[config.mk]
export PLATFORM = asap7
export DESIGN_NAME = memory_interface_flat
export DESIGN_NICKNAME = d
export VERILOG_FILES = /design/src/rtl/mem_pkg.sv /design/src/rtl/memory_interface_if.sv /design/src/rtl/sram_array.sv /design/src/rtl/memory_interface.sv /design/src/flat_wrapper.sv
export SDC_FILE = /design/constraint.sdc
export NUM_CORES = 2
export LEC_CHECK = 0
export BUFFER_PORTS_ARGS = -buffer_cell BUFx2_ASAP7_75t_R
export CAP_MARGIN = 20
export CORE_UTILIZATION = 55
export CORNER = TC
export DETAILED_ROUTE_END_ITERATION = 6
export GPL_TIMING_DRIVEN = 0
export PLACE_DENSITY_LB_ADDON = 0.1
export SYNTH_ARGS = -nofsm -noshare
export SYNTH_HDL_FRONTEND = slang
export SYNTH_HIERARCHICAL = 1
export SYNTH_MINIMUM_KEEP_SIZE = 0
export SYNTH_SLANG_ARGS = --single-unit
[constraint.sdc]
# times in ps, capacitances in fF
create_clock -name clock -period 885 [get_ports clock]
set_input_delay 88.5 -clock clock [delete_from_list [all_inputs] [get_ports clock]]
set_output_delay 88.5 -clock clock [all_outputs]
set_load 5 [all_outputs]
[src/rtl/mem_pkg.sv]
// Shared encodings and default sizing for the memory interface block.
package mem_pkg;
  typedef enum logic [1:0] {
    IDLE   = 2'd0,
    ACCESS = 2'd1,
    DONE   = 2'd2
  } state_e;

  localparam int ADDR_W_DEF         = 8;
  localparam int WAIT_CYCLES_DEF    = 2;
  localparam int TIMEOUT_CYCLES_DEF = 16;
endpackage

[src/rtl/memory_interface_if.sv]
// Controller <-> memory strobe/MFC handshake bundle.
interface memory_interface_if;
  logic        read;
  logic        write;
  logic [15:0] addr;
  logic [15:0] wdata;
  logic [15:0] rdata;
  logic        MFC;
  logic        bus_err;

  modport master (output read, write, addr, wdata, input  rdata, MFC, bus_err);
  modport slave  (input  read, write, addr, wdata, output rdata, MFC, bus_err);
endinterface

[src/rtl/sram_array.sv]
// Synchronous single-port storage; registered read, no reset on contents.
module sram_array #(
  parameter int ADDR_W = 8,
  parameter int DATA_W = 16
) (
  input  logic              clock,
  input  logic              we,
  input  logic [ADDR_W-1:0] addr,
  input  logic [DATA_W-1:0] din,
  output logic [DATA_W-1:0] dout
);
  logic [DATA_W-1:0] mem [2**ADDR_W];

  always_ff @(posedge clock) begin
    if (we) mem[addr] <= din;
    dout <= mem[addr];
  end
endmodule

[src/rtl/memory_interface.sv]
// Strobe/MFC memory front end with programmable wait states.
// Optional macro MEM_TIMEOUT_EN adds a strobe-release timeout in DONE.
module memory_interface
  import mem_pkg::*;
#(
  parameter int ADDR_W         = ADDR_W_DEF,
  parameter int WAIT_CYCLES    = WAIT_CYCLES_DEF,
  parameter int TIMEOUT_CYCLES = TIMEOUT_CYCLES_DEF
) (
  input  logic               clock,
  input  logic               reset,
  memory_interface_if.slave  bus
);
  state_e            state, state_n;
  logic [3:0]        cnt;
  logic              op_wr;
  logic [ADDR_W-1:0] a_lat, sram_addr;
  logic [15:0]       d_lat, sram_dout, rdata_q;
  logic              bus_err_q;
  logic              start, commit, err;
  logic              strb_op, hold_blk;
  logic              unused_addr;

  localparam int unused_tmo = TIMEOUT_CYCLES;

  assign unused_addr = ^bus.addr;
  assign strb_op     = op_wr ? bus.write : bus.read;

  always_ff @(posedge clock or negedge reset) begin
    if (!reset) state <= IDLE;
    else        state <= state_n;
  end

`ifdef MEM_TIMEOUT_EN
  logic [7:0] tcnt;
  logic       hold;

  // After a timeout the stuck strobe must be seen low before it can start a new access.
  assign hold_blk = hold & strb_op;

  always_ff @(posedge clock or negedge reset) begin
    if (!reset) begin
      tcnt <= '0;
      hold <= 1'b0;
    end else begin
      tcnt <= (state == DONE) ? tcnt + 1'b1 : '0;
      if (state == DONE && state_n == IDLE && strb_op) hold <= 1'b1;
      else if (state == IDLE && !strb_op)              hold <= 1'b0;
    end
  end
`else
  assign hold_blk = 1'b0;
`endif

  always_comb begin
    state_n = state;
    start   = 1'b0;
    commit  = 1'b0;
    err     = 1'b0;
    unique case (state)
      IDLE: if (!hold_blk) begin
        if (bus.read && bus.write) err = 1'b1;
        else if (bus.read ^ bus.write) begin
          start   = 1'b1;
          state_n = ACCESS;
        end
      end
      ACCESS: begin
        if (!strb_op) state_n = IDLE;
        else if (cnt == '0) begin
          commit  = 1'b1;
          state_n = DONE;
        end
      end
      DONE: begin
        if (!strb_op) state_n = IDLE;
`ifdef MEM_TIMEOUT_EN
        else if (tcnt == 8'(TIMEOUT_CYCLES - 1)) begin
          err     = 1'b1;
          state_n = IDLE;
        end
`endif
      end
      default: state_n = IDLE;
    endcase
  end

  always_ff @(posedge clock or negedge reset) begin
    if (!reset) begin
      cnt       <= '0;
      op_wr     <= 1'b0;
      a_lat     <= '0;
      d_lat     <= '0;
      rdata_q   <= '0;
      bus_err_q <= 1'b0;
    end else begin
      bus_err_q <= err;
      if (start) begin
        cnt   <= 4'(WAIT_CYCLES);
        op_wr <= bus.write;
        a_lat <= bus.addr[ADDR_W-1:0];
        d_lat <= bus.wdata;
      end else if (state == ACCESS && cnt != '0) begin
        cnt <= cnt - 1'b1;
      end
      if (commit && !op_wr) rdata_q <= sram_dout;
    end
  end

  // Array is addressed from the bus while idle so the registered read is ready even with zero wait states.
  assign sram_addr = (state == IDLE) ? bus.addr[ADDR_W-1:0] : a_lat;

  sram_array #(.ADDR_W(ADDR_W), .DATA_W(16)) u_sram (
    .clock (clock),
    .we    (commit & op_wr),
    .addr  (sram_addr),
    .din   (d_lat),
    .dout  (sram_dout)
  );

  assign bus.rdata   = rdata_q;
  assign bus.MFC     = (state == DONE);
  assign bus.bus_err = bus_err_q;
endmodule

[src/flat_wrapper.sv]
// flat-port wrapper written by rule: the top's interface ports become plain ports
module memory_interface_flat import mem_pkg::*;
#(
  parameter int ADDR_W         = ADDR_W_DEF,
  parameter int WAIT_CYCLES    = WAIT_CYCLES_DEF,
  parameter int TIMEOUT_CYCLES = TIMEOUT_CYCLES_DEF
)
  (clock, reset, bus_read, bus_write, bus_addr, bus_wdata, bus_rdata, bus_MFC, bus_bus_err);
  memory_interface_if bus_i ();
  input  logic clock;
  input  logic reset;
  input wire logic [$bits(bus_i.read)-1:0] bus_read;
  input wire logic [$bits(bus_i.write)-1:0] bus_write;
  input wire logic [$bits(bus_i.addr)-1:0] bus_addr;
  input wire logic [$bits(bus_i.wdata)-1:0] bus_wdata;
  output wire logic [$bits(bus_i.rdata)-1:0] bus_rdata;
  output wire logic [$bits(bus_i.MFC)-1:0] bus_MFC;
  output wire logic [$bits(bus_i.bus_err)-1:0] bus_bus_err;
  assign bus_i.read = bus_read;
  assign bus_i.write = bus_write;
  assign bus_i.addr = bus_addr;
  assign bus_i.wdata = bus_wdata;
  assign bus_rdata = bus_i.rdata;
  assign bus_MFC = bus_i.MFC;
  assign bus_bus_err = bus_i.bus_err;
  memory_interface #(.ADDR_W(ADDR_W), .WAIT_CYCLES(WAIT_CYCLES), .TIMEOUT_CYCLES(TIMEOUT_CYCLES)) u_core (.clock(clock), .reset(reset), .bus(bus_i));
endmodule
[asap7_excerpts/config.mk]
# Excerpt of asap7/config.mk
# The design's config.mk overrides what is set with ?=.
export DONT_USE_CELLS          = *x1p*_ASAP7* *xp*_ASAP7*
export DONT_USE_CELLS          += SDF* ICG*
export PLACE_DENSITY ?= 0.60
export MIN_ROUTING_LAYER       ?= M2
export MIN_CLK_ROUTING_LAYER   ?= M4
export MAX_ROUTING_LAYER       ?= M7
[asap7_excerpts/tech.lef]
# Excerpt of asap7/lef/asap7_tech_1x_201209.lef
LAYER M1
  TYPE ROUTING ;
  DIRECTION VERTICAL ;
  PITCH 0.036 ;
  WIDTH 0.018 ;
END M1
LAYER M2
  TYPE ROUTING ;
  DIRECTION HORIZONTAL ;
  WIDTH 0.018 ;
  PITCH 0.045 0.036 ;
END M2
LAYER M3
  TYPE ROUTING ;
  DIRECTION VERTICAL ;
  PITCH 0.036 ;
  WIDTH 0.018 ;
END M3
LAYER M4
  TYPE ROUTING ;
  DIRECTION HORIZONTAL ;
  PITCH 0.048 ;
  WIDTH 0.024 ;
END M4
LAYER M5
  TYPE ROUTING ;
  DIRECTION VERTICAL ;
  PITCH 0.048 ;
  WIDTH 0.024 ;
END M5
LAYER M6
  TYPE ROUTING ;
  DIRECTION HORIZONTAL ;
  PITCH 0.064 ;
  WIDTH 0.032 ;
END M6
LAYER M7
  TYPE ROUTING ;
  DIRECTION VERTICAL ;
  PITCH 0.064 ;
  WIDTH 0.032 ;
  TYPE ROUTING ;
  DIRECTION VERTICAL ;
END M7
# Excerpt of asap7/lef/asap7sc7p5t_28_R_1x_220121a.lef
SITE asap7sc7p5t
  CLASS CORE ;
  SIZE 0.054 BY 0.270 ;
END asap7sc7p5t
[asap7_excerpts/setRC.tcl]
# Excerpt of asap7/setRC.tcl
# kohm/um and fF/um, for estimates until the routed wires are extracted.
set_layer_rc -layer M2 -resistance 4.62311E-02 -capacitance 1.84542E-01
set_layer_rc -layer M3 -resistance 3.63251E-02 -capacitance 1.53955E-01
set_layer_rc -layer M4 -resistance 2.03083E-02 -capacitance 1.89434E-01
set_layer_rc -layer M5 -resistance 1.93005E-02 -capacitance 1.71593E-01
set_layer_rc -layer M6 -resistance 1.18619E-02 -capacitance 1.76146E-01
set_layer_rc -layer M7 -resistance 1.25311E-02 -capacitance 1.47030E-01
set_wire_rc -signal -resistance 3.23151E-02 -capacitance 1.73323E-01
set_wire_rc -clock -resistance 5.13971E-02 -capacitance 1.44549E-01
[asap7_excerpts/cells.lib]
/* Parts of the Liberty data used for synthesis and timing (excerpt, values as in the source). It
   holds, for a selection of cell families, the type with the most total area after synthesis. It
   also covers part of the worst setup path after layout. Delay tables are given for some arcs of
   that path. Further tables are examples, with their first few index points only. All files have
   the units and conditions of the first. Everything else is left out. */
/* asap7/lib/NLDM/asap7sc7p5t_AO_RVT_TT_nldm_211120.lib.gz */
library (asap7sc7p5t_AO_RVT_TT_nldm_211120) {
  delay_model : table_lookup;
  capacitive_load_unit (1,ff);
  leakage_power_unit : "1pW";
  time_unit : "1ps";
  voltage_unit : "1V";
  input_threshold_pct_fall : 50;
  input_threshold_pct_rise : 50;
  nom_temperature : 25;
  nom_voltage : 0.7;
  output_threshold_pct_fall : 50;
  output_threshold_pct_rise : 50;
  slew_lower_threshold_pct_fall : 10;
  slew_lower_threshold_pct_rise : 10;
  slew_upper_threshold_pct_fall : 90;
  slew_upper_threshold_pct_rise : 90;
  operating_conditions (PVT_0P7V_25C) {
    process : 1;
    temperature : 25;
    voltage : 0.7;
  }
  lu_table_template (delay_template_7x7_x1) {
    variable_1 : input_net_transition;
    variable_2 : total_output_net_capacitance;
  }
  cell (AO21x1_ASAP7_75t_R) {
    area : 0.08748;
    leakage_power () {
      value : 121.333;
    }
    pin (Y) {
      direction : output;
      function : "(A1 * A2) + (B)";
      timing () {
        related_pin : "A2";
        timing_sense : positive_unate;
        timing_type : combinational;
        cell_rise (delay_template_7x7_x1) {
          index_1 ("5, 10, 20, 40, 80, 160, 320");
          index_2 ("0.72, 1.44, 2.88, 5.76, 11.52, 23.04, 46.08");
          values ( \
            "16.8038, 20.1051, 26.1078, 37.6107, 60.3662, 105.754, 196.461", \
            "18.3292, 21.6238, 27.6304, 39.1432, 61.905, 107.305, 198.041", \
            "21.2231, 24.5057, 30.5382, 42.0399, 64.8235, 110.225, 200.943", \
            "25.2341, 28.6033, 34.7902, 46.37, 69.168, 114.581, 205.303", \
            "30.7877, 34.2057, 40.339, 51.9906, 75.0325, 120.461, 211.18", \
            "38.0617, 41.5957, 47.7751, 59.34, 82.2048, 127.989, 218.891", \
            "47.2921, 51.3045, 57.6855, 69.2553, 92.0466, 137.555, 229.176" \
          );
        }
      }
    }
    pin (A1) {
      direction : input;
      capacitance : 0.556025;
    }
    pin (A2) {
      direction : input;
      capacitance : 0.57002;
    }
    pin (B) {
      direction : input;
      capacitance : 0.570737;
    }
  }
}
/* asap7/lib/NLDM/asap7sc7p5t_SEQ_RVT_TT_nldm_220123.lib */
library (asap7sc7p5t_SEQ_RVT_TT_nldm_220123) {
  power_lut_template (passive_power_template_7x1) {
    variable_1 : input_transition_time;
  }
  cell (DFFHQNx1_ASAP7_75t_R) {
    area : 0.2916;
    leakage_power () {
      value : 229.737;
    }
    pin (QN) {
      direction : output;
      function : "IQN";
    }
    pin (CLK) {
      direction : input;
      capacitance : 0.474736;
      internal_power () {
        when : "(!D * !QN)";
        fall_power (passive_power_template_7x1) {
          index_1 ("5, 10");
          values ( \
            "0.573837, 0.570405" \
          );
        }
      }
    }
    pin (D) {
      direction : input;
      capacitance : 0.558822;
    }
    ff (IQN,IQNN) {
      clocked_on : "CLK";
      next_state : "!D";
    }
  }
}
/* asap7/lib/NLDM/asap7sc7p5t_SIMPLE_RVT_TT_nldm_211120.lib.gz */
library (asap7sc7p5t_SIMPLE_RVT_TT_nldm_211120) {
  lu_table_template (delay_template_7x7_x1) {
    variable_1 : input_net_transition;
    variable_2 : total_output_net_capacitance;
  }
  cell (NOR2x1_ASAP7_75t_R) {
    area : 0.08748;
    leakage_power () {
      value : 82.0628;
    }
    pin (Y) {
      direction : output;
      function : "(!A * !B)";
      timing () {
        related_pin : "B";
        timing_sense : negative_unate;
        timing_type : combinational;
        cell_fall (delay_template_7x7_x1) {
          index_1 ("5, 10, 20, 40, 80, 160, 320");
          index_2 ("0.72, 1.44, 2.88, 5.76, 11.52, 23.04, 46.08");
          values ( \
            "7.43746, 9.9339, 14.7059, 24.0768, 42.7838, 80.1094, 154.764", \
            "9.06089, 11.5417, 16.4448, 25.7787, 44.5342, 81.8424, 156.466", \
            "11.6821, 14.8341, 19.867, 29.299, 48.0189, 85.2409, 159.968", \
            "15.2783, 19.5744, 26.2043, 36.3938, 55.0684, 92.5107, 166.811", \
            "20.1884, 25.9605, 35.1044, 48.7026, 69.7167, 107.044, 181.205", \
            "26.9752, 34.8514, 47.2917, 66.0905, 94.0984, 135.964, 210.14", \
            "36.3657, 47.0843, 63.6853, 89.4632, 127.108, 184.665, 268.804" \
          );
        }
      }
    }
    pin (A) {
      direction : input;
      capacitance : 1.00136;
    }
    pin (B) {
      direction : input;
      capacitance : 1.01718;
    }
  }
}
# ---- Cells and area after synthesis, for the excerpt's cell types
# cell count total_area_um2
set synth_cell_usage {}
lappend synth_cell_usage {DFFHQNx1 4112 1199.059}
lappend synth_cell_usage {AO21x1 4390 384.037}
lappend synth_cell_usage {NOR2x1 4227 369.778}
lappend synth_cell_usage {{other types (30)} 9273 807.178}
lappend synth_cell_usage {{all cells} 22002 2760.052}

# ---- Slew, load and delay along the final worst setup path
# Extracted parasitics: loads include the wires, and delays are computed at the effective capacitance, not at the whole load.
dict set report layout_path_start {
  path_kind {reg-to-reg}
  launch_clock_arrival_ps 142.8
}
# cell pins edges wire_delay_in_ps input_slew_ps fanout output_load_fF cell_delay_ps out_arrival_ps
set layout_arcs {}
lappend layout_arcs {DFFASRHQNx1 CLK->QN rise->rise 0.0 15.9 6 3.99 74.0 216.7}
lappend layout_arcs {AND2x2 A->Y rise->rise 0.4 50.0 1 0.65 26.4 243.4}
lappend layout_arcs {BUFx3 A->Y rise->rise 0.0 9.3 10 12.17 30.9 274.4}
lappend layout_arcs {BUFx2 A->Y rise->rise 0.5 42.3 10 8.91 43.2 318.1}
lappend layout_arcs {AO21x1 A2->Y rise->rise 1.2 45.5 5 8.70 56.1 375.3}
lappend layout_arcs {BUFx3 A->Y rise->rise 6.1 87.7 10 17.90 51.9 433.3}
lappend layout_arcs {BUFx3 A->Y rise->rise 11.1 71.1 10 23.97 53.1 497.4}
lappend layout_arcs {BUFx2 A->Y rise->rise 6.7 85.0 10 12.02 55.4 559.5}
lappend layout_arcs {AND4x1 A->Y rise->rise 0.6 61.7 7 23.68 128.7 688.8}
lappend layout_arcs {BUFx3 A->Y rise->rise 5.3 229.0 10 32.39 76.8 770.9}
lappend layout_arcs {AND2x2 A->Y rise->rise 39.7 161.4 5 5.20 48.6 859.2}
lappend layout_arcs {BUFx2 A->Y rise->rise 1.2 31.7 10 9.45 40.9 901.3}
lappend layout_arcs {NOR2x1 B->Y rise->fall 3.0 49.0 1 0.80 16.9 921.1}
lappend layout_arcs {AO21x1 B->Y fall->fall 0.1 16.9 1 0.64 23.5 944.7}
dict set report layout_capture {
  arrival_ps 944.8
  required_ps 1006.8
  path_slack_ps 62.1
}

==> flow_metrics.env <==
export IMPL_nNetsFinal=22500
export IMPL_die_area_um2=5310
export IMPL_ys_flop_type="DFFHQNx1"
export IMPL_crit_chain="AND2x2 > BUFx3 > BUFx2 > AO21x1 > BUFx3 > BUFx3 > BUFx2 > AND4x1 > BUFx3 > AND2x2 > BUFx2 > NOR2x1 > AO21x1"
export IMPL_grt_m4_usage_pct=9.56
export IMPL_critPathTopFamily="buffers and inverters"
export IMPL_cpMostUsedCell="BUFx3"
export IMPL_wl_m2_um=30000
export IMPL_wl_m3_um=41800
export IMPL_slew_headroom_pct=27.7
export IMPL_crit_path_end_kind="flop"
export IMPL_ys_types=33
export IMPL_die_h_um=72.8
export IMPL_powerDensity_nw_per_um2=7370
export IMPL_grt_ovfl_total=0
export IMPL_cts_hold_fix_buffers=109
export IMPL_wl_per_cell_um=3.96
export IMPL_maxCapViolCount=0
export IMPL_syn2layout_area_growth_pct=5.81
export IMPL_use_m2_pct=45.0
export IMPL_yosys_warnings=34
export IMPL_path_max_fanout=10
export IMPL_p_leak_uw=2.73
export IMPL_antenna_cells=0
export IMPL_track_usage_pct=20.0
export IMPL_worstSetupStartpoint="u_core/state[1]"
export IMPL_dr_wl_m4_um=16600
export IMPL_hold_path_startpoint="bus_addr[4]"
export IMPL_setup_viol=0
export IMPL_synthArstFlopShare_pct=1.15
export IMPL_numCtsBuffers=221
export IMPL_drive_gt1_share_pct=24.0
export IMPL_setup_ws_ps=62.1
export IMPL_place_congestion=0.700
export IMPL_hp_class="input port to flop"
export IMPL_start_util_pct=55.1
export IMPL_grt_busiest_layer="M2"
export IMPL_htree_num_levels=4
export IMPL_slowest_delay_ps=129
export IMPL_rows=262
export IMPL_r2r_start="u_core/state[1]"
export IMPL_portBuffers=45
export IMPL_crit_path_start_kind="flop"
export IMPL_cts_tree="done"
export IMPL_cts_setup_buffers=0
export IMPL_io_pins=54
export IMPL_worstMarginPinSlew_ps=231
export IMPL_ant_nets=0
export IMPL_max_freq_mhz=1220
export IMPL_cts_num_sinks=4160
export IMPL_vias=211000
export IMPL_core_area_um2=5010
export IMPL_grt_pass1_vias=169000
export IMPL_syn_area_um2=2760
export IMPL_first_pass_iters=6
export IMPL_post_place_ws_ps=105
export IMPL_synthCells=22000
export IMPL_vdd_ir_drop_max_mv=3.37
export IMPL_timing_hold_ws_ps=34.0
export IMPL_clockBufferDepth=4
export IMPL_mostFrequentLayoutCell="AO21x1"
export IMPL_ys_seq_area_share_pct=44.1
export IMPL_clock_latency_ps=145
export IMPL_ctsResizeCount=0
export IMPL_clkTransAtPathRegs_ps=20
export IMPL_finClkSkew_ps=21.4
export IMPL_min_period_ps=823
export IMPL_place_hpwl_um=68700
export IMPL_grt_max_degree=34
export IMPL_finalWirelength_um=92600
export IMPL_hold_viol_final=0
export IMPL_crit_slowest_cell="AND4x1"
export IMPL_cts_root_buf="BUFx16f"
export IMPL_post_route_period_util_pct=93.0
export IMPL_die_w_um=72.8
export IMPL_rsz0062_at_grt="false"
export IMPL_cp_required_ps=1007
export IMPL_final_cell_mix="AO21x1, NOR2x1, DFFHQNx1, INVx1, NAND2x1"
export IMPL_setup_tns_ps=0
export IMPL_drt_initial_drc_count=6462
export IMPL_syn_avg_cell_area_um2=0.125
export IMPL_grt_pass1_wl_um=123000
export IMPL_worstPathArrival_ps=945
export IMPL_avgViaCountPerCell=9.03
export IMPL_ys_seq_elements=4160
export IMPL_maxSlewViolCount=0
export IMPL_critPathBufInv=7
export IMPL_use_m3_pct=38.5
export IMPL_drt_drc_violations_left=0
export IMPL_outcome="finished, final reports clean"
export IMPL_path_class="flop to flop"
-- state kept, by name (all words and copies together) (netlist names) --
register and count:
u_core/u_sram/mem 4096, u_core/bus.rdata 16, u_core/d_lat 16, u_core/u_sram/dout 16, u_core/a_lat 8, u_core/cnt 4, u_core/state 2, u_core/bus.bus_err 1
u_core/op_wr 1
-- cell usage after synthesis (8+ instances only) --
| cell | count | area share [%] |
|---|---|---|
| BUFx4f | 30 | 0.13 |
| AND4x1 | 69 | 0.26 |
| BUFx2 | 1817 | 4.8 |
| INVx1 | 2116 | 3.4 |
| NOR2x2 | 8 | 0.042 |
| OA33x2 | 512 | 2.7 |
| AND2x2 | 86 | 0.27 |
| BUFx12f | 11 | 0.10 |
| AO21x2 | 10 | 0.037 |
| AND3x4 | 10 | 0.074 |
| AO21x1 | 4390 | 14 |
| BUFx3 | 187 | 0.59 |
| OA211x2 | 2065 | 8.7 |
| DFFASRHQNx1 | 48 | 0.66 |
| NOR2x1 | 4227 | 13 |
| DFFHQNx1 | 4112 | 43 |
| OR2x2 | 25 | 0.079 |
| OA22x2 | 16 | 0.085 |
| NAND2x1 | 2068 | 6.6 |
| OR3x1 | 12 | 0.038 |
| AND3x1 | 97 | 0.31 |
| BUFx6f | 67 | 0.35 |
-- per-layer routing --
layer	vias up	share of wire, %
M6	2	0.11
M7	-	0.0011
M3	18900	45
M1	73600	-
M4	1790	18
M2	117000	32
M5	106	4.5
-- path summary, 6_finish.rpt --
check,cells after the start,slack (ps),end
setup / recovery,13,62,u_core/u_sram/mem[243][13]
hold / removal,6,34,u_core/a_lat[4]
setup reg to reg,13,62,u_core/u_sram/mem[243][13]
max in group asynchronous,6,793,u_core/state[1]
min in group asynchronous,6,51,u_core/d_lat[1]
hold reg to reg,2,68,u_core/bus.rdata[4]
-- layout make-up --
| class | count | area (um2) |
|---|---|---|
| Tie cell | 48 | 2.10 |
| Timing Repair Buffer | 154 | 11.2 |
| Fill cell | 27000 | 2090 |
| Tap cell | 788 | 23.0 |
| Clock buffer | 361 | 119 |
| Clock inverter | 47 | 5.54 |
| Sequential cell | 4160 | 1220 |
| Buffer | 2112 | 165 |
| Multi-Input combinational cell | 13600 | 1290 |
| Inverter | 2117 | 92.6 |
-- cells by family after synthesis --
| kind of cell | after synthesis | share of synthesized area, % |
|---|---|---|
| xor+xnor | 1 | 0.00581 |
| other cells | 1 | 0.00158 |
| flops | 4160 | 44.1 |
| buf+inv | 4229 | 9.33 |
| compound gates | 7001 | 25.5 |
| simple gates | 6610 | 21.1 |
-- worst register-to-register path, stage by stage (launching register included) --
cell and delay (ps):
DFFASRHQNx1 74, AND2x2 27, BUFx3 31, BUFx2 44
AO21x1 57, BUFx3 58, BUFx3 64, BUFx2 62
AND4x1 129, BUFx3 82, AND2x2 88, BUFx2 42
NOR2x1 20, AO21x1 24
-- per-stage QoR --
stage | utilization (%) | std cells | total power, uW | instance area, um2
final | 58.3 | 23400 | 21500 | 2920
after global routing | 58.3 | 23400 | 21700 | 2920
after CTS | 58.3 | 23400 | 21200 | 2920
after detailed placement | 55.7 | 22900 | 16300 | 2790
after global placement | 55.7 | 22900 | 16300 | 2790
after floorplan | - | 22000 | 13400 | 2760
-- report_power, final --
part           total, uW  leakage (uW)  switching [uW]  internal, uW
registers           6390         0.879             238          6160
logic              10100          1.66            6400          3700
clock network       5030         0.195            2050          2990
Power figures use the tool's default switching activity.
